`src/rtl/regfile_arbiter.sv`:
```
// regfile_arbiter
//   Arbitrates two requesters (A, B) onto a single external register file.
//   The register file writes on every edge (no enable) and has a registered
//   1-cycle read. After reset, all 32 registers are cleared (INIT) before
//   arbitration starts (RUN).
//
// Parameters
//   PRIO_A        0: round-robin between A and B; 1: A always wins.
// Ports
//   clk, rst_n    clock, asynchronous active-low reset
//   x_valid/ready requester handshake (x = a, b); transfer = valid & ready
//   x_we, x_rd, x_wdata   optional write of the transfer (rd = 0 is ignored)
//   x_rs, x_rt    read addresses of the transfer
//   rsp_valid_x   response for an x transfer, one cycle after it
//   rsp_data1/2   read data returned by the register file
//   init_done     register-file clear complete
//   rf_*          register-file address/data interface
module regfile_arbiter #(
  parameter bit PRIO_A = 1'b0
) (
  input  logic        clk,
  input  logic        rst_n,
  input  logic        a_valid,
  output logic        a_ready,
  input  logic        a_we,
  input  logic [4:0]  a_rs,
  input  logic [4:0]  a_rt,
  input  logic [4:0]  a_rd,
  input  logic [31:0] a_wdata,
  input  logic        b_valid,
  output logic        b_ready,
  input  logic        b_we,
  input  logic [4:0]  b_rs,
  input  logic [4:0]  b_rt,
  input  logic [4:0]  b_rd,
  input  logic [31:0] b_wdata,
  output logic        rsp_valid_a,
  output logic        rsp_valid_b,
  output logic [31:0] rsp_data1,
  output logic [31:0] rsp_data2,
  output logic        init_done,
  output logic [4:0]  rf_read_reg1,
  output logic [4:0]  rf_read_reg2,
  output logic [4:0]  rf_write_reg,
  output logic [31:0] rf_write_data,
  input  logic [31:0] rf_read_data1,
  input  logic [31:0] rf_read_data2
);

  typedef enum logic {S_INIT, S_RUN} state_t;

  state_t      r_state;
  state_t      w_state_nxt;
  logic [4:0]  r_clr_cnt;
  logic        r_init_done;
  logic        r_last_a;     // most recent transfer was granted to A
  logic        r_rsp_a;
  logic        r_rsp_b;

  logic        w_a_ready;
  logic        w_b_ready;
  logic [4:0]  w_rd_reg1;
  logic [4:0]  w_rd_reg2;
  logic [4:0]  w_wr_reg;
  logic [31:0] w_wr_data;

  always_ff @(posedge clk or negedge rst_n) begin
    if (!rst_n) begin
      r_state     <= S_INIT;
      r_clr_cnt   <= '0;
      r_init_done <= 1'b0;
      r_last_a    <= 1'b0;
      r_rsp_a     <= 1'b0;
      r_rsp_b     <= 1'b0;
    end else begin
      r_state <= w_state_nxt;
      r_rsp_a <= w_a_ready;
      r_rsp_b <= w_b_ready;
      if (r_state == S_INIT) begin
        r_clr_cnt <= r_clr_cnt + 5'd1;
        if (r_clr_cnt == 5'd31) begin
          r_init_done <= 1'b1;
        end
      end
      if (w_a_ready) begin
        r_last_a <= 1'b1;
      end else if (w_b_ready) begin
        r_last_a <= 1'b0;
      end
    end
  end

  always_comb begin
    w_state_nxt = r_state;
    w_a_ready   = 1'b0;
    w_b_ready   = 1'b0;
    w_rd_reg1   = '0;
    w_rd_reg2   = '0;
    w_wr_reg    = '0;
    w_wr_data   = '0;
    case (r_state)
      S_INIT: begin
        // Clear one register per cycle; the write of r31 is the last one.
        w_wr_reg = r_clr_cnt;
        if (r_clr_cnt == 5'd31) begin
          w_state_nxt = S_RUN;
        end
      end
      S_RUN: begin
        // On contention A wins unless round-robin and A won last time.
        w_a_ready = a_valid & (~b_valid | PRIO_A | ~r_last_a);
        w_b_ready = b_valid & ~w_a_ready;
        if (w_a_ready) begin
          w_rd_reg1 = a_rs;
          w_rd_reg2 = a_rt;
          if (a_we && (a_rd != 5'd0)) begin
            w_wr_reg  = a_rd;
            w_wr_data = a_wdata;
          end
        end else if (w_b_ready) begin
          w_rd_reg1 = b_rs;
          w_rd_reg2 = b_rt;
          if (b_we && (b_rd != 5'd0)) begin
            w_wr_reg  = b_rd;
            w_wr_data = b_wdata;
          end
        end
      end
      default: w_state_nxt = S_INIT;
    endcase
  end

  assign a_ready       = w_a_ready;
  assign b_ready       = w_b_ready;
  assign rsp_valid_a   = r_rsp_a;
  assign rsp_valid_b   = r_rsp_b;
  assign rsp_data1     = rf_read_data1;
  assign rsp_data2     = rf_read_data2;
  assign init_done     = r_init_done;
  assign rf_read_reg1  = w_rd_reg1;
  assign rf_read_reg2  = w_rd_reg2;
  assign rf_write_reg  = w_wr_reg;
  assign rf_write_data = w_wr_data;

endmodule

```
`config.mk`:
```
export PLATFORM = ihp-sg13g2
export DESIGN_NAME = regfile_arbiter
export DESIGN_NICKNAME = d
export VERILOG_FILES = /design/src/rtl/regfile_arbiter.sv
export SDC_FILE = /design/constraint.sdc
export NUM_CORES = 1
export LEC_CHECK = 0
export BUFFER_PORTS_ARGS = -buffer_cell sg13g2_buf_2
export CAP_MARGIN = 25
export CORE_AREA = 20 20 126 98
export CTS_BUF_LIST = sg13g2_buf_16
export CTS_CLUSTER_DIAMETER = 80
export DETAILED_ROUTE_END_ITERATION = 10
export DIE_AREA = 0 0 146 118
export HOLD_SLACK_MARGIN = 0.03
export PLACE_DENSITY = 0.91
export SETUP_SLACK_MARGIN = 0.5
export SYNTH_ARGS = -nofsm -noshare
export SYNTH_HDL_FRONTEND = slang
export SYNTH_SLANG_ARGS = --single-unit
```
`constraint.sdc`:
```
create_clock -name clk -period 1.45 [get_ports clk]
set_input_delay 0.29 -clock clk [delete_from_list [all_inputs] [get_ports clk]]
set_output_delay 0.29 -clock clk [all_outputs]
set_load 0.005 [all_outputs]
```
==> report_table.html, run 1 <==
<table>
<tr><th>Metric</th><th>Value</th></tr>
<tr><th colspan="2">Synthesis</th></tr>
<tr><td>Synth Register Bits</td><td>10</td></tr>
<tr><td>Synthesized-area fraction occupied by xor and xnor cells</td><td>2.95%</td></tr>
<tr><td>Register area share after synthesis</td><td>19.9%</td></tr>
<tr><td>Mux contribution to synthesized area</td><td>0%</td></tr>
<tr><td>Share of the synthesized area in compound gates (AO/OA/AOI/OAI)</td><td>between 20% and 30%</td></tr>
<tr><td>Portion of synthesized cell area occupied by the leading cell type</td><td>19.9%</td></tr>
<tr><td>Number of distinct standard cells referenced by the synthesized netlist</td><td>19</td></tr>
<tr><td>Simple-gate share of the synthesized area</td><td>between 10% and 20%</td></tr>
<tr><td>Combinational family with the most area after synthesis</td><td>buffers and inverters</td></tr>
<tr><td>Top cells by area, synth</td><td>sg13g2_dfrbpq_1 20%, sg13g2_buf_1 20%, sg13g2_o21ai_1 14%</td></tr>
<tr><td>Yosys warns</td><td>1</td></tr>
<tr><td>Syn Nets</td><td>412</td></tr>
<tr><td>Cell taking the most area after synthesis</td><td>sg13g2_dfrbpq_1</td></tr>
<tr><td>Cell count after synthesis</td><td>248</td></tr>
<tr><td>Mean instance size in the synthesized netlist</td><td>9.91 sq um</td></tr>
<tr><td>Area of the mapped netlist</td><td>2460 sq um</td></tr>
<tr><th colspan="2">Setup path</th></tr>
<tr><td>Register-to-register setup slack</td><td>~0.55 ns</td></tr>
<tr><td>Crit-path max FO</td><td>8</td></tr>
<tr><td>Classification of the worst setup path</td><td>in2out</td></tr>
<tr><td>Buffers plus inverters on the worst setup path</td><td>4</td></tr>
<tr><td>Capturing element type of the critical path</td><td>primary output</td></tr>
<tr><td>Critical-path cell with the highest stage delay</td><td>sg13g2_nor4_2</td></tr>
<tr><td>Crit-path leading delay family</td><td>buffers and inverters</td></tr>
<tr><td>Worst Setup Start Kind</td><td>input pin</td></tr>
<tr><td>Worst EP arrival</td><td>1.04 ns</td></tr>
<tr><td>Startpoint of the most critical register-to-register path</td><td>r_state$_DFF_PN0_</td></tr>
<tr><td>Required @ worst endpoint</td><td>~1.2 ns</td></tr>
<tr><td>Critical path's largest stage delay</td><td>0.15 ns</td></tr>
<tr><td>Worst reg2reg path endpoint</td><td>r_clr_cnt[2]$_DFFE_PN0N_</td></tr>
<tr><td>Critical path, cell by cell</td><td>buf_16 -&gt; nor4_2 -&gt; nand2b_1 -&gt; buf_8 -&gt; buf_16 -&gt; nand3_1 -&gt; o21ai_1 -&gt; buf_2</td></tr>
<tr><td>Register-to-Register Path Depth</td><td>5</td></tr>
<tr><td>Critical Path Most Common Cell</td><td>sg13g2_buf_16</td></tr>
<tr><th colspan="2">Timing</th></tr>
<tr><td>Hold Fails Final Rpt</td><td>0</td></tr>
<tr><td>Max-fanout violation count</td><td>0</td></tr>
<tr><td>Clock skew</td><td>roughly 0.00095 ns</td></tr>
<tr><td>Unrepaired setup endpoints after global routing</td><td>true</td></tr>
<tr><td>Final-layout setup total negative slack</td><td>0 ns</td></tr>
<tr><td>Transition time at the pin with the least slew margin</td><td>around 0.23 ns</td></tr>
<tr><td>Max transition margin</td><td>91.0%</td></tr>
<tr><td>Period minus WS final</td><td>1.33 ns</td></tr>
<tr><td>F_max</td><td>752 MHz</td></tr>
<tr><td>Setup violations, final</td><td>0</td></tr>
<tr><td>Final period utilization</td><td>91.7%</td></tr>
<tr><td>Hold_ws</td><td>0.297 ns</td></tr>
<tr><td>Slew Viols, Final</td><td>0</td></tr>
<tr><th colspan="2">Global route</th></tr>
<tr><td>Wire length of the first global-routing pass</td><td>15.2 mm</td></tr>
<tr><td>Pin count of the biggest net entering global routing</td><td>9</td></tr>
<tr><td>Vias in the first global route</td><td>1,971</td></tr>
<tr><td>Grt total ovfl</td><td>0</td></tr>
<tr><td>Overall routing resource usage</td><td>7.93%</td></tr>
<tr><td>Initial antenna violation count</td><td>0</td></tr>
<tr><th colspan="2">Power and ir drop</th></tr>
<tr><td>Final Power</td><td>1.16 mW</td></tr>
<tr><td>Static leakage</td><td>between 200 and 300 nW</td></tr>
<tr><td>Total power per unit cell area</td><td>272 nW/um^2</td></tr>
<tr><td>Worst IR Drop VDD</td><td>around 9 mV</td></tr>
<tr><th colspan="2">Detailed routing</th></tr>
<tr><td>Number of iterations in the first detailed-routing pass</td><td>4</td></tr>
<tr><td>Final routed wire length divided by cell count</td><td>30.6 microns</td></tr>
<tr><td>Routed wire length</td><td>11.1 mm</td></tr>
<tr><td>Metal4 WL post-DR</td><td>454 microns</td></tr>
<tr><td>Number of remaining DRC errors</td><td>0</td></tr>
<tr><td>Post-route Metal2 wirelength</td><td>between 6 and 7 mm</td></tr>
<tr><td>Detailed-route via count</td><td>2,008</td></tr>
<tr><td>Number of nets with antenna violations after detailed routing</td><td>0</td></tr>
<tr><td>DRT iter0 DRCs</td><td>97</td></tr>
<tr><td>Total Metal3 wirelength after detailed routing</td><td>4.66 mm</td></tr>
<tr><td>Via density</td><td>about 5.5</td></tr>
<tr><th colspan="2">Die</th></tr>
<tr><td>Initial standard-cell utilization of the core</td><td>32.4%</td></tr>
<tr><td>Overall die height</td><td>118 microns</td></tr>
<tr><td>Die Footprint</td><td>~17,000 sq um</td></tr>
<tr><td>Core Region</td><td>around 7600 sq um</td></tr>
<tr><td>IO Pins</td><td>280</td></tr>
<tr><td>Number of well taps</td><td>0</td></tr>
<tr><td>Width of the die</td><td>146 microns</td></tr>
<tr><td>Number of placement rows</td><td>19</td></tr>
<tr><th colspan="2">Final layout</th></tr>
<tr><td>Post-layout net count</td><td>530</td></tr>
<tr><td>Final cell area excluding filler cells</td><td>4270 sq um</td></tr>
<tr><td>Fraction of layout instances using a drive strength above 1</td><td>a little over half</td></tr>
<tr><td>Antenna diodes</td><td>0</td></tr>
<tr><td>Finished Core Util</td><td>56.3%</td></tr>
<tr><td>Most frequent cells in the layout</td><td>152 x sg13g2_buf_2, 48 x sg13g2_inv_1, 37 x sg13g2_o21ai_1</td></tr>
<tr><td>Syn-to-layout area delta</td><td>73.7%</td></tr>
<tr><td>Most frequent standard cell in the layout excluding fill and tap cells</td><td>sg13g2_buf_2</td></tr>
<tr><th colspan="2">Placed design</th></tr>
<tr><td>DP Wirelength</td><td>8.74 mm</td></tr>
<tr><td>Placed inst area</td><td>3420 sq um</td></tr>
<tr><td>RD Place Congestion</td><td>a little over 0.6</td></tr>
<tr><td># port buffers</td><td>151</td></tr>
<tr><th colspan="2">Clock tree</th></tr>
<tr><td>Clock input transition at the sequential cells of the worst setup and hold paths</td><td>0.02 ns</td></tr>
<tr><td>Root cell of the clock tree</td><td>sg13g2_buf_16</td></tr>
<tr><td>Clock buffers created by TritonCTS</td><td>3</td></tr>
<tr><td>Number of H-tree levels</td><td>1</td></tr>
<tr><td>Count of clock tree sinks</td><td>10</td></tr>
<tr><td>Worst-skew pair later-pin latency</td><td>0.12 ns</td></tr>
<tr><td>Post-cts hold buffer count</td><td>0</td></tr>
<tr><td>TritonCTS clock tree</td><td>built</td></tr>
<tr><td>Maximum clock insertion buffer count</td><td>2</td></tr>
<tr><th colspan="2">Worst hold path</th></tr>
<tr><td>Worst hold path depth</td><td>1</td></tr>
<tr><td>Kind of path behind the tightest hold check</td><td>reg2reg</td></tr>
<tr><td>Hold path startpoint</td><td>init_done$_DFFE_PN0P_</td></tr>
<tr><td>Min-Delay Endpoint</td><td>init_done$_DFFE_PN0P_</td></tr>
<tr><th colspan="2">Status</th></tr>
<tr><td>Result of the run</td><td>finished, final reports clean</td></tr>
<tr><th colspan="2">Flow run</th></tr>
<tr><td>Total of max-cap violations</td><td>0</td></tr>
</table>
[area by class of cell]
cell class	instances	area (sq um)
fill	435	3320
sequential	10	494
clock buffer	3	136
timing repair buffer	191	2250
inverter	49	269
multi-input combinational	111	1120
[stage by stage]
| step | cells | setup slack [ns] |
|---|---|---|
| detailed placement | 342 | 0.00326 |
| floorplan | 248 | 0.368 |
| CTS | 359 | 0.139 |
| finish | 364 | 0.120 |
| global route | 364 | 0.0539 |
| global placement | 342 | 0.0517 |
[power by group]
group	internal [mW]	total, mW	switching (mW)
Combinational	0.242	0.402	0.160
Sequential	0.374	0.376	0.00232
Clock	0.300	0.385	0.0840
[sequential cells by signal, indices dropped and copies added, names as in the netlist]
name and count:
rsp_valid_b 1, rsp_valid_a 1, init_done 1, r_state 1
r_last_a 1, r_clr_cnt 5
[per-layer routing]
layer / vias up / global-route usage, % / part of all wire (%)
Metal5: - / 0 / 0
Metal4: 0 / 0.243 / 4.1
Metal3: 84 / 12.8 / 42
Metal2: 949 / 19.5 / 54
Metal1: 975 / - / -
[synthesized netlist by cell type]
master,count
sg13g2_buf_1,67
sg13g2_inv_1,49
sg13g2_o21ai_1,37
sg13g2_nand3_1,36
sg13g2_a22oi_1,13
sg13g2_dfrbpq_1,10
sg13g2_buf_4,7
sg13g2_nand2_1,5
sg13g2_xnor2_1,5
sg13g2_buf_2,4
sg13g2_a21oi_1,3
sg13g2_nor2b_1,3
sg13g2_a21o_1,2
sg13g2_and4_1,2
sg13g2_a21oi_2,1
sg13g2_nand2_2,1
sg13g2_nand2b_1,1
sg13g2_nor3_1,1
sg13g2_nor4_1,1
[cells by family after synthesis]
family,count (synthesis)
buffers and inverters,127
and+or+nand+nor,50
DFF,10
AOI/OAI and AO/OA,56
xor gates and xnor gates,5
[worst max-delay path by stage]
stage | from | end | cells past startpoint
6_report | a_rd[1] | rf_write_data[20] | 8
5_1_grt | a_rd[1] | rf_write_data[3] | 7
4_1_cts | a_rd[0] | rf_write_data[24] | 8
3_5_place_dp | b_valid | rf_write_data[17] | 7
3_3_place_gp | b_valid | rf_write_data[3] | 7
2_1_floorplan | b_rd[3] | rf_write_data[10] | 6
[timing repair]
action / CTS / global route
setup buffers: 14 / 5
pin swaps: 40 / 16
cloned: 0 / 0
setup endpoints to repair: 49 / 49
gates resized for setup: 51 / 9
[worst reg2reg max path, stage by stage, from the launching register on]
cell and delay, ns:
sg13g2_dfrbpq_2 0.20, sg13g2_buf_1 0.08, sg13g2_buf_1 0.11, sg13g2_inv_1 0.14, sg13g2_nand3_1 0.13, sg13g2_xnor2_1 0.12
No activity file was read; power rests on OpenSTA's default activity.
==> run 2: changes to the inputs <==
Settings changed: ABC_AREA set to 1, CORE_AREA 20 20 126 98 to 20 20 132 102, CTS_BUF_LIST sg13g2_buf_16 to sg13g2_buf_4 sg13g2_buf_8 sg13g2_buf_16, DIE_AREA 0 0 146 118 to 0 0 152 122.
==> run 2 against run 1 <==
Against the previous run: synthesized cell count is 13% higher; sequential power hardly changed; sequential cell count did not move; largest power group unchanged; area after synthesis rose by 26%; total power shrank 13%; register-to-register slack worse by 0.02 ns; count of clock-buffer cells in the layout unchanged; final area increased by 12%; core utilization up 0.26 points; worst hold slack worse by 0.0097 ns; maximum frequency down 6.1%.
==> report_table.html, run 2 <==
<table>
<tr><th>Metric</th><th>Value</th></tr>
<tr><th colspan="2">Synthesis</th></tr>
<tr><td>Mean instance size in the synthesized netlist</td><td>11.0 sq um</td></tr>
<tr><td>Syn Nets</td><td>around 450</td></tr>
<tr><td>Cell with the most instances after synthesis</td><td>sg13g2_buf_1</td></tr>
<tr><td>Top cells by area, synth</td><td>sg13g2_dfrbpq_1 16%, sg13g2_buf_1 16%, sg13g2_nand4_1 12%</td></tr>
<tr><td>Leading register cell type out of synthesis</td><td>sg13g2_dfrbpq_1</td></tr>
<tr><td>Area of the mapped netlist</td><td>between 3000 and 4000 sq um</td></tr>
<tr><td>Register area share after synthesis</td><td>15.8%</td></tr>
<tr><td>Yosys warns</td><td>1</td></tr>
<tr><td>Cell taking the most area after synthesis</td><td>sg13g2_dfrbpq_1</td></tr>
<tr><td>Cell count after synthesis</td><td>281</td></tr>
<tr><td>Synth Register Bits</td><td>10</td></tr>
<tr><td>Number of distinct standard cells referenced by the synthesized netlist</td><td>23</td></tr>
<tr><td>Portion of synthesized cell area occupied by the leading cell type</td><td>15.8%</td></tr>
<tr><td>Most instantiated cells after synthesis</td><td>67 x sg13g2_buf_1, 39 x sg13g2_a21oi_1, 37 x sg13g2_nand3_1</td></tr>
<tr><th colspan="2">Placed design</th></tr>
<tr><td>Setup Slack @ Placement</td><td>-0.0494 ns</td></tr>
<tr><td>RD Place Congestion</td><td>0.608</td></tr>
<tr><td>Placed inst area</td><td>3970 sq um</td></tr>
<tr><td>DP Wirelength</td><td>~10 mm</td></tr>
<tr><td># port buffers</td><td>about 150</td></tr>
<tr><th colspan="2">Power and ir drop</th></tr>
<tr><td>Static leakage</td><td>274 nW</td></tr>
<tr><td>Worst IR Drop VDD</td><td>2.80 mV</td></tr>
<tr><td>Total power per unit cell area</td><td>211 nW/um^2</td></tr>
<tr><th colspan="2">Setup path</th></tr>
<tr><td>Critical-path cell with the highest stage delay</td><td>sg13g2_dfrbpq_2</td></tr>
<tr><td>Critical path, cell by cell</td><td>inv_2 -&gt; a21oi_2 -&gt; buf_8 -&gt; buf_16 -&gt; buf_16 -&gt; nand4_1 -&gt; a21oi_1 -&gt; buf_2</td></tr>
<tr><td>Worst Setup Start Kind</td><td>flop</td></tr>
<tr><td>Critical Path Most Common Cell</td><td>sg13g2_buf_16</td></tr>
<tr><td>Critical path's largest stage delay</td><td>0.21 ns</td></tr>
<tr><td>Crit-path max FO</td><td>8</td></tr>
<tr><td>Register-to-Register Path Depth</td><td>8</td></tr>
<tr><td>Required @ worst endpoint</td><td>1.16 ns</td></tr>
<tr><td>Classification of the worst setup path</td><td>reg2out</td></tr>
<tr><td>Capturing element type of the critical path</td><td>primary output</td></tr>
<tr><td>Worst EP arrival</td><td>approximately 1.1 ns</td></tr>
<tr><th colspan="2">Timing</th></tr>
<tr><td>Slew Viols, Final</td><td>0</td></tr>
<tr><td>Max transition margin</td><td>roughly 90%</td></tr>
<tr><td>Transition time at the pin with the least slew margin</td><td>~0.19 ns</td></tr>
<tr><td>Worst setup slack after layout</td><td>0.0333 ns</td></tr>
<tr><td>Hold Fails Final Rpt</td><td>0</td></tr>
<tr><td>Period minus WS final</td><td>1.42 ns</td></tr>
<tr><td>Clock skew</td><td>a little under 0.004 ns</td></tr>
<tr><td>F_max</td><td>706 MHz</td></tr>
<tr><td>Setup violations, final</td><td>0</td></tr>
<tr><td>Unrepaired setup endpoints after global routing</td><td>true</td></tr>
<tr><td>Final period utilization</td><td>a little over nine tenths</td></tr>
<tr><td>Max-fanout violation count</td><td>0</td></tr>
<tr><th colspan="2">Die</th></tr>
<tr><td>Overall die height</td><td>122 microns</td></tr>
<tr><td>Core Region</td><td>8460 sq um</td></tr>
<tr><td>Width of the die</td><td>152 microns</td></tr>
<tr><td>Number of well taps</td><td>0</td></tr>
<tr><td>Die Footprint</td><td>between 15,000 and 20,000 sq um</td></tr>
<tr><td>IO Pins</td><td>280</td></tr>
<tr><td>Number of placement rows</td><td>20</td></tr>
<tr><td>Initial standard-cell utilization of the core</td><td>36.6%</td></tr>
<tr><th colspan="2">Detailed routing</th></tr>
<tr><td>Via density</td><td>about 6</td></tr>
<tr><td>Final routed wire length divided by cell count</td><td>30.2 microns</td></tr>
<tr><td>Number of nets with antenna violations after detailed routing</td><td>0</td></tr>
<tr><td>Number of remaining DRC errors</td><td>0</td></tr>
<tr><td>Routed wire length</td><td>12.5 mm</td></tr>
<tr><td>Number of iterations in the first detailed-routing pass</td><td>4</td></tr>
<tr><td>Detailed-route via count</td><td>about 2,400</td></tr>
<tr><td>DRT iter0 DRCs</td><td>between 100 and 150</td></tr>
<tr><th colspan="2">Clock tree</th></tr>
<tr><td>Clock input transition at the sequential cells of the worst setup and hold paths</td><td>0.04 ns</td></tr>
<tr><td>TritonCTS clock tree</td><td>built</td></tr>
<tr><td>Number of H-tree levels</td><td>1</td></tr>
<tr><td>Count of clock tree sinks</td><td>10</td></tr>
<tr><td>Root cell of the clock tree</td><td>sg13g2_buf_4</td></tr>
<tr><td>Worst-skew pair later-pin latency</td><td>approximately 0.17 ns</td></tr>
<tr><td>Clock buffers created by TritonCTS</td><td>3</td></tr>
<tr><td>Maximum clock insertion buffer count</td><td>2</td></tr>
<tr><th colspan="2">Final layout</th></tr>
<tr><td>Most frequent cells in the layout</td><td>150 x sg13g2_buf_2, 37 x sg13g2_nand3_1, 35 x sg13g2_nand4_1</td></tr>
<tr><td>Largest Register</td><td>r_clr_cnt</td></tr>
<tr><td>Post-layout net count</td><td>580</td></tr>
<tr><td>Syn-to-layout area delta</td><td>54.3%</td></tr>
<tr><td>Fraction of layout instances using a drive strength above 1</td><td>51.0%</td></tr>
<tr><td>Final cell area excluding filler cells</td><td>4780 sq um</td></tr>
<tr><td>Number of flip-flops under the largest register name</td><td>5</td></tr>
<tr><td>Most frequent standard cell in the layout excluding fill and tap cells</td><td>sg13g2_buf_2</td></tr>
<tr><td>Antenna diodes</td><td>0</td></tr>
<tr><th colspan="2">Global route</th></tr>
<tr><td>Vias in the first global route</td><td>2,463</td></tr>
<tr><td>Grt total ovfl</td><td>0</td></tr>
<tr><td>Overall routing resource usage</td><td>8.46%</td></tr>
<tr><td>Initial antenna violation count</td><td>0</td></tr>
<tr><td>Pin count of the biggest net entering global routing</td><td>9</td></tr>
<tr><td>Wire length of the first global-routing pass</td><td>17.5 mm</td></tr>
<tr><th colspan="2">Flow run</th></tr>
<tr><td>Total of max-cap violations</td><td>0</td></tr>
<tr><th colspan="2">Status</th></tr>
<tr><td>Result of the run</td><td>finished, final reports clean</td></tr>
<tr><th colspan="2">Worst hold path</th></tr>
<tr><td>Worst hold path depth</td><td>2</td></tr>
<tr><td>Kind of path behind the tightest hold check</td><td>reg2reg</td></tr>
</table>
## run 2: cell types whose count changed in the layout (fill, tap and decap cells not counted), sizes merged, moves of 2 or more
cell | previous run | this run
a21oi | 4 | 40
nand4 | 0 | 35
buf | 194 | 223
inv | 49 | 21
o21ai | 37 | 13
nand2 | 6 | 17
a22oi | 13 | 3
nor2 | 0 | 7
and4 | 2 | 0
xnor2 | 5 | 3
## run 2: final timing paths
kind                                            start                       end  slack, ns
worst min-delay path            init_done$_DFFE_PN0P_     init_done$_DFFE_PN0P_       0.29
min in group asynchronous                       rst_n     rsp_valid_b$_DFF_PN0_       0.33
worst min register to register  init_done$_DFFE_PN0P_     init_done$_DFFE_PN0P_       0.29
worst max register to register   r_last_a$_DFFE_PN0P_      r_last_a$_DFFE_PN0P_       0.53
max in group asynchronous                       rst_n  r_clr_cnt[1]$_DFFE_PN0N_       0.86
worst max-delay path             r_last_a$_DFFE_PN0P_          rf_write_data[2]       0.03
## run 2: cell families (layout without fill, tap and decap cells)
| family | count (synthesis) | count (layout) | synth area share (%) |
|---|---|---|---|
| compound gates | 57 | 57 | 17.2 |
| xor+xnor | 3 | 3 | 1.41 |
| flops | 10 | 10 | 15.8 |
| simple gates | 100 | 100 | 30.5 |
| buf+inv | 111 | 244 | 35.1 |
## run 2: area by class of cell
type                       instances  area [sq um]
inverter                          21           138
timing repair buffer             220          2540
clock buffer                       3          43.5
fill                             503          3680
sequential                        10           494
multi-input combinational        160          1570
## run 2: worst max-delay path: cells and delay by family, from the launching register on
kind | cells | cell delay, ns
and+or+nand+nor | 1 | 0.13
AOI/OAI and AO/OA | 2 | 0.23
DFF | 1 | 0.21
buffers and inverters | 5 | 0.39
## run 2: metal layers
metal / GRT usage (%) / vias to the layer above / routed length, microns
Metal2: 22.3 / 1124 / 6850
Metal3: 12.8 / 116 / 5070
Metal5: 0 / - / 0
Metal1: - / 1188 / -
Metal4: 0.235 / 0 / 593
## run 2: through the flow
step | utilization, % | hold slack (ns) | std cells | power, mW | setup TNS (ns)
after global routing | 56.5 | 0.303 | 414 | 1.06 | -0.0738
after detailed placement | 47.0 | 0.275 | 390 | 0.740 | -0.0713
final | 56.5 | 0.287 | 414 | 1.01 | 0
after CTS | 52.6 | 0.287 | 410 | 0.952 | 0
after global placement | 47.0 | 0.273 | 390 | 0.727 | 0
after floorplan | - | 0.267 | 281 | 0.596 | 0
## run 2: report_power, final
group | switching (mW) | internal (mW)
clock | 0.0580 | 0.0758
combinational | 0.194 | 0.300
sequential | 0.00437 | 0.374
## run 2: what timing repair did
item / 4_1_cts / 5_1_grt
gates cloned: 0 / 0
setup endpoints to repair: 49 / 50
hold buffers: 0 / 0
pin swaps: 51 / 23
setup buffers: 17 / 4
resized for setup: 39 / 31
==> run 3: changes to the inputs <==
Settings changed: ABC_AREA 1 to not set, CORE_AREA 20 20 132 102 to 20 20 126 98, DIE_AREA 0 0 152 122 to 0 0 146 118.
==> run 3 against run 2 <==
Against the previous run: count of clock-buffer cells in the layout unchanged; global-route usage shrank 0.66 points; sequential cell count unchanged; register-to-register slack better by 0.05 ns; critical path depth down 1; final area fell by 16%.
==> report_table.html, run 3 (same netlist as run 1, synthesis figures left out) <==
<table>
<tr><th>Metric</th><th>Value</th></tr>
<tr><th colspan="2">Clock tree</th></tr>
<tr><td>Maximum clock insertion buffer count</td><td>2</td></tr>
<tr><td>TritonCTS clock tree</td><td>built</td></tr>
<tr><td>Clock input transition at the sequential cells of the worst setup and hold paths</td><td>0.04 ns</td></tr>
<tr><td>Count of clock tree sinks</td><td>10</td></tr>
<tr><td>Clock buffers created by TritonCTS</td><td>3</td></tr>
<tr><td>Worst-skew pair later-pin latency</td><td>0.17 ns</td></tr>
<tr><td>Root cell of the clock tree</td><td>sg13g2_buf_4</td></tr>
<tr><td>Number of H-tree levels</td><td>1</td></tr>
<tr><th colspan="2">Power and ir drop</th></tr>
<tr><td>Share of total power consumed by net switching</td><td>24.4%</td></tr>
<tr><td>Total power per unit cell area</td><td>220 nW/um^2</td></tr>
<tr><td>Internal Power</td><td>0.663 mW</td></tr>
<tr><td>Final Power</td><td>about 0.88 mW</td></tr>
<tr><td>Static leakage</td><td>260 nW</td></tr>
<tr><td>Portion of total power attributed to combinational logic</td><td>between 40% and 50%</td></tr>
<tr><td>Worst IR Drop VDD</td><td>3.24 mV</td></tr>
<tr><td>Power share of the sequential group</td><td>42.7%</td></tr>
<tr><td>P_sw</td><td>0.214 mW</td></tr>
<tr><td>Part of the total power dissipated in the clock network</td><td>approximately 15%</td></tr>
<tr><th colspan="2">Global route</th></tr>
<tr><td>Vias in the first global route</td><td>1,936</td></tr>
<tr><td>Pin count of the biggest net entering global routing</td><td>9</td></tr>
<tr><td>Initial antenna violation count</td><td>0</td></tr>
<tr><td>Overall routing resource usage</td><td>about 7.8%</td></tr>
<tr><td>Wire length of the first global-routing pass</td><td>roughly 15 mm</td></tr>
<tr><td>Grt total ovfl</td><td>0</td></tr>
<tr><th colspan="2">Timing</th></tr>
<tr><td>Setup violations, final</td><td>0</td></tr>
<tr><td>Final-layout setup total negative slack</td><td>0 ns</td></tr>
<tr><td>F_max</td><td>approximately 740 MHz</td></tr>
<tr><td>Transition time at the pin with the least slew margin</td><td>roughly 0.23 ns</td></tr>
<tr><td>Worst setup slack after layout</td><td>~0.096 ns</td></tr>
<tr><td>Max-fanout violation count</td><td>0</td></tr>
<tr><td>Final period utilization</td><td>93.4%</td></tr>
<tr><td>Clock skew</td><td>0.00252 ns</td></tr>
<tr><td>Slew Viols, Final</td><td>0</td></tr>
<tr><td>Unrepaired setup endpoints after global routing</td><td>true</td></tr>
<tr><td>Hold Fails Final Rpt</td><td>0</td></tr>
<tr><td>Period minus WS final</td><td>around 1.4 ns</td></tr>
<tr><td>Max transition margin</td><td>91.0%</td></tr>
<tr><th colspan="2">Detailed routing</th></tr>
<tr><td>Detailed-route via count</td><td>1,954</td></tr>
<tr><td>Final routed wire length divided by cell count</td><td>29.1 microns</td></tr>
<tr><td>Via density</td><td>5.40</td></tr>
<tr><td>Routed wire length</td><td>between 10 and 15 mm</td></tr>
<tr><td>DRT iter0 DRCs</td><td>97</td></tr>
<tr><td>Number of iterations in the first detailed-routing pass</td><td>4</td></tr>
<tr><td>Number of nets with antenna violations after detailed routing</td><td>0</td></tr>
<tr><td>Number of remaining DRC errors</td><td>0</td></tr>
<tr><th colspan="2">Setup path</th></tr>
<tr><td>Register-to-Register Path Depth</td><td>5</td></tr>
<tr><td>Startpoint of the most critical register-to-register path</td><td>r_state$_DFF_PN0_</td></tr>
<tr><td>Crit-path max FO</td><td>8</td></tr>
<tr><td>Worst EP arrival</td><td>1.06 ns</td></tr>
<tr><td>Required @ worst endpoint</td><td>roughly 1.2 ns</td></tr>
<tr><td>Classification of the worst setup path</td><td>reg2out</td></tr>
<tr><td>Capturing element type of the critical path</td><td>primary output</td></tr>
<tr><td>Worst reg2reg path endpoint</td><td>r_clr_cnt[3]$_DFFE_PN0N_</td></tr>
<tr><td>Worst Setup Start Kind</td><td>flop</td></tr>
<tr><td>Register-to-register setup slack</td><td>0.58 ns</td></tr>
<tr><th colspan="2">Final layout</th></tr>
<tr><td>Most frequent standard cell in the layout excluding fill and tap cells</td><td>sg13g2_buf_2</td></tr>
<tr><td>Most frequent cells in the layout</td><td>155 x sg13g2_buf_2, 47 x sg13g2_inv_1, 37 x sg13g2_o21ai_1</td></tr>
<tr><td>Fraction of layout instances using a drive strength above 1</td><td>52.8%</td></tr>
<tr><td>Syn-to-layout area delta</td><td>62.7%</td></tr>
<tr><td>Largest Register</td><td>r_clr_cnt</td></tr>
<tr><td>Number of flip-flops under the largest register name</td><td>5</td></tr>
<tr><td>Post-layout net count</td><td>528</td></tr>
<tr><td>Antenna diodes</td><td>0</td></tr>
<tr><th colspan="2">Placed design</th></tr>
<tr><td>RD Place Congestion</td><td>0.603</td></tr>
<tr><td>Setup Slack @ Placement</td><td>0.00326 ns</td></tr>
<tr><td># port buffers</td><td>151</td></tr>
<tr><td>DP Wirelength</td><td>around 9 mm</td></tr>
<tr><th colspan="2">Die</th></tr>
<tr><td>Number of placement rows</td><td>19</td></tr>
<tr><td>Initial standard-cell utilization of the core</td><td>roughly 32%</td></tr>
<tr><td>Overall die height</td><td>118 microns</td></tr>
<tr><td>Core Region</td><td>7580 sq um</td></tr>
<tr><td>Number of well taps</td><td>0</td></tr>
<tr><td>IO Pins</td><td>280</td></tr>
<tr><td>Die Footprint</td><td>17,200 sq um</td></tr>
<tr><td>Width of the die</td><td>146 microns</td></tr>
<tr><th colspan="2">Worst hold path</th></tr>
<tr><td>Kind of path behind the tightest hold check</td><td>reg2reg</td></tr>
<tr><td>Hold path startpoint</td><td>r_clr_cnt[2]$_DFFE_PN0N_</td></tr>
<tr><td>Min-Delay Endpoint</td><td>r_clr_cnt[2]$_DFFE_PN0N_</td></tr>
<tr><td>Worst hold path depth</td><td>1</td></tr>
<tr><th colspan="2">Flow run</th></tr>
<tr><td>Total of max-cap violations</td><td>0</td></tr>
<tr><th colspan="2">Status</th></tr>
<tr><td>Result of the run</td><td>finished, final reports clean</td></tr>
</table>
-- run 3: worst max-delay path, stage by stage, from the launching register on --
cell	delay [ns]
sg13g2_dfrbpq_2	0.21
sg13g2_nand2_2	0.05
sg13g2_a21oi_2	0.07
sg13g2_nand3_1	0.12
sg13g2_buf_8	0.12
sg13g2_buf_8	0.08
sg13g2_o21ai_1	0.13
sg13g2_buf_2	0.12
-- run 3: through the flow --
stage | cells | hold WS (ns) | area [sq um] | utilization, %
6_report | 362 | 0.293 | 4000 | 52.7
5_1_grt | 362 | 0.289 | 4000 | 52.7
4_1_cts | 357 | 0.295 | 3900 | 51.4
3_5_place_dp | 342 | 0.284 | 3420 | 45.1
3_3_place_gp | 342 | 0.275 | 3420 | 45.1
2_1_floorplan | 248 | 0.267 | 2590 | -
-- run 3: area by class of cell --
class / instances / area (sq um)
fill: 458 / 3590
multi-input combinational: 111 / 1110
clock buffer: 3 / 43.5
timing repair buffer: 189 / 2080
sequential: 10 / 494
inverter: 49 / 270
-- run 3: how the worst max path moves through the flow --
stage / startpoint / end / slack (ns) / cells past startpoint
after floorplan: b_rd[3] / rf_write_data[10] / 0.37 / 6
after global routing: r_last_a$_DFFE_PN0P_ / rf_write_data[3] / 0.03 / 7
after global placement: b_valid / rf_write_data[3] / 0.05 / 7
after CTS: r_state$_DFF_PN0_ / rf_write_data[29] / 0.11 / 7
after detailed placement: b_valid / rf_write_data[17] / 0.003 / 7
final: r_state$_DFF_PN0_ / rf_write_data[20] / 0.1 / 7
-- run 3: timing repair --
item / in CTS / in global routing
pin swaps: 16 / 18
endpoints found under the setup margin: 49 / 49
setup buffers: 12 / 5
gates resized for setup: 39 / 9
hold buffers: 0 / 0
-- run 3: power groups by stage --
stage	sequential [mW]	clock (mW)	combinational (mW)
after floorplan	0.377	0	0.157
after global placement	0.377	0	0.294
after detailed placement	0.376	0	0.302
after CTS	0.374	0.135	0.353
after global routing	0.375	0.150	0.399
final	0.375	0.135	0.368
-- run 3: metal layers --
layer	up-vias	wire length (microns)	global-route usage, %
Metal3	53	4570	12.6
Metal5	-	0	0
Metal4	0	164	0.108
Metal2	925	5820	19.4
Metal1	976	-	-
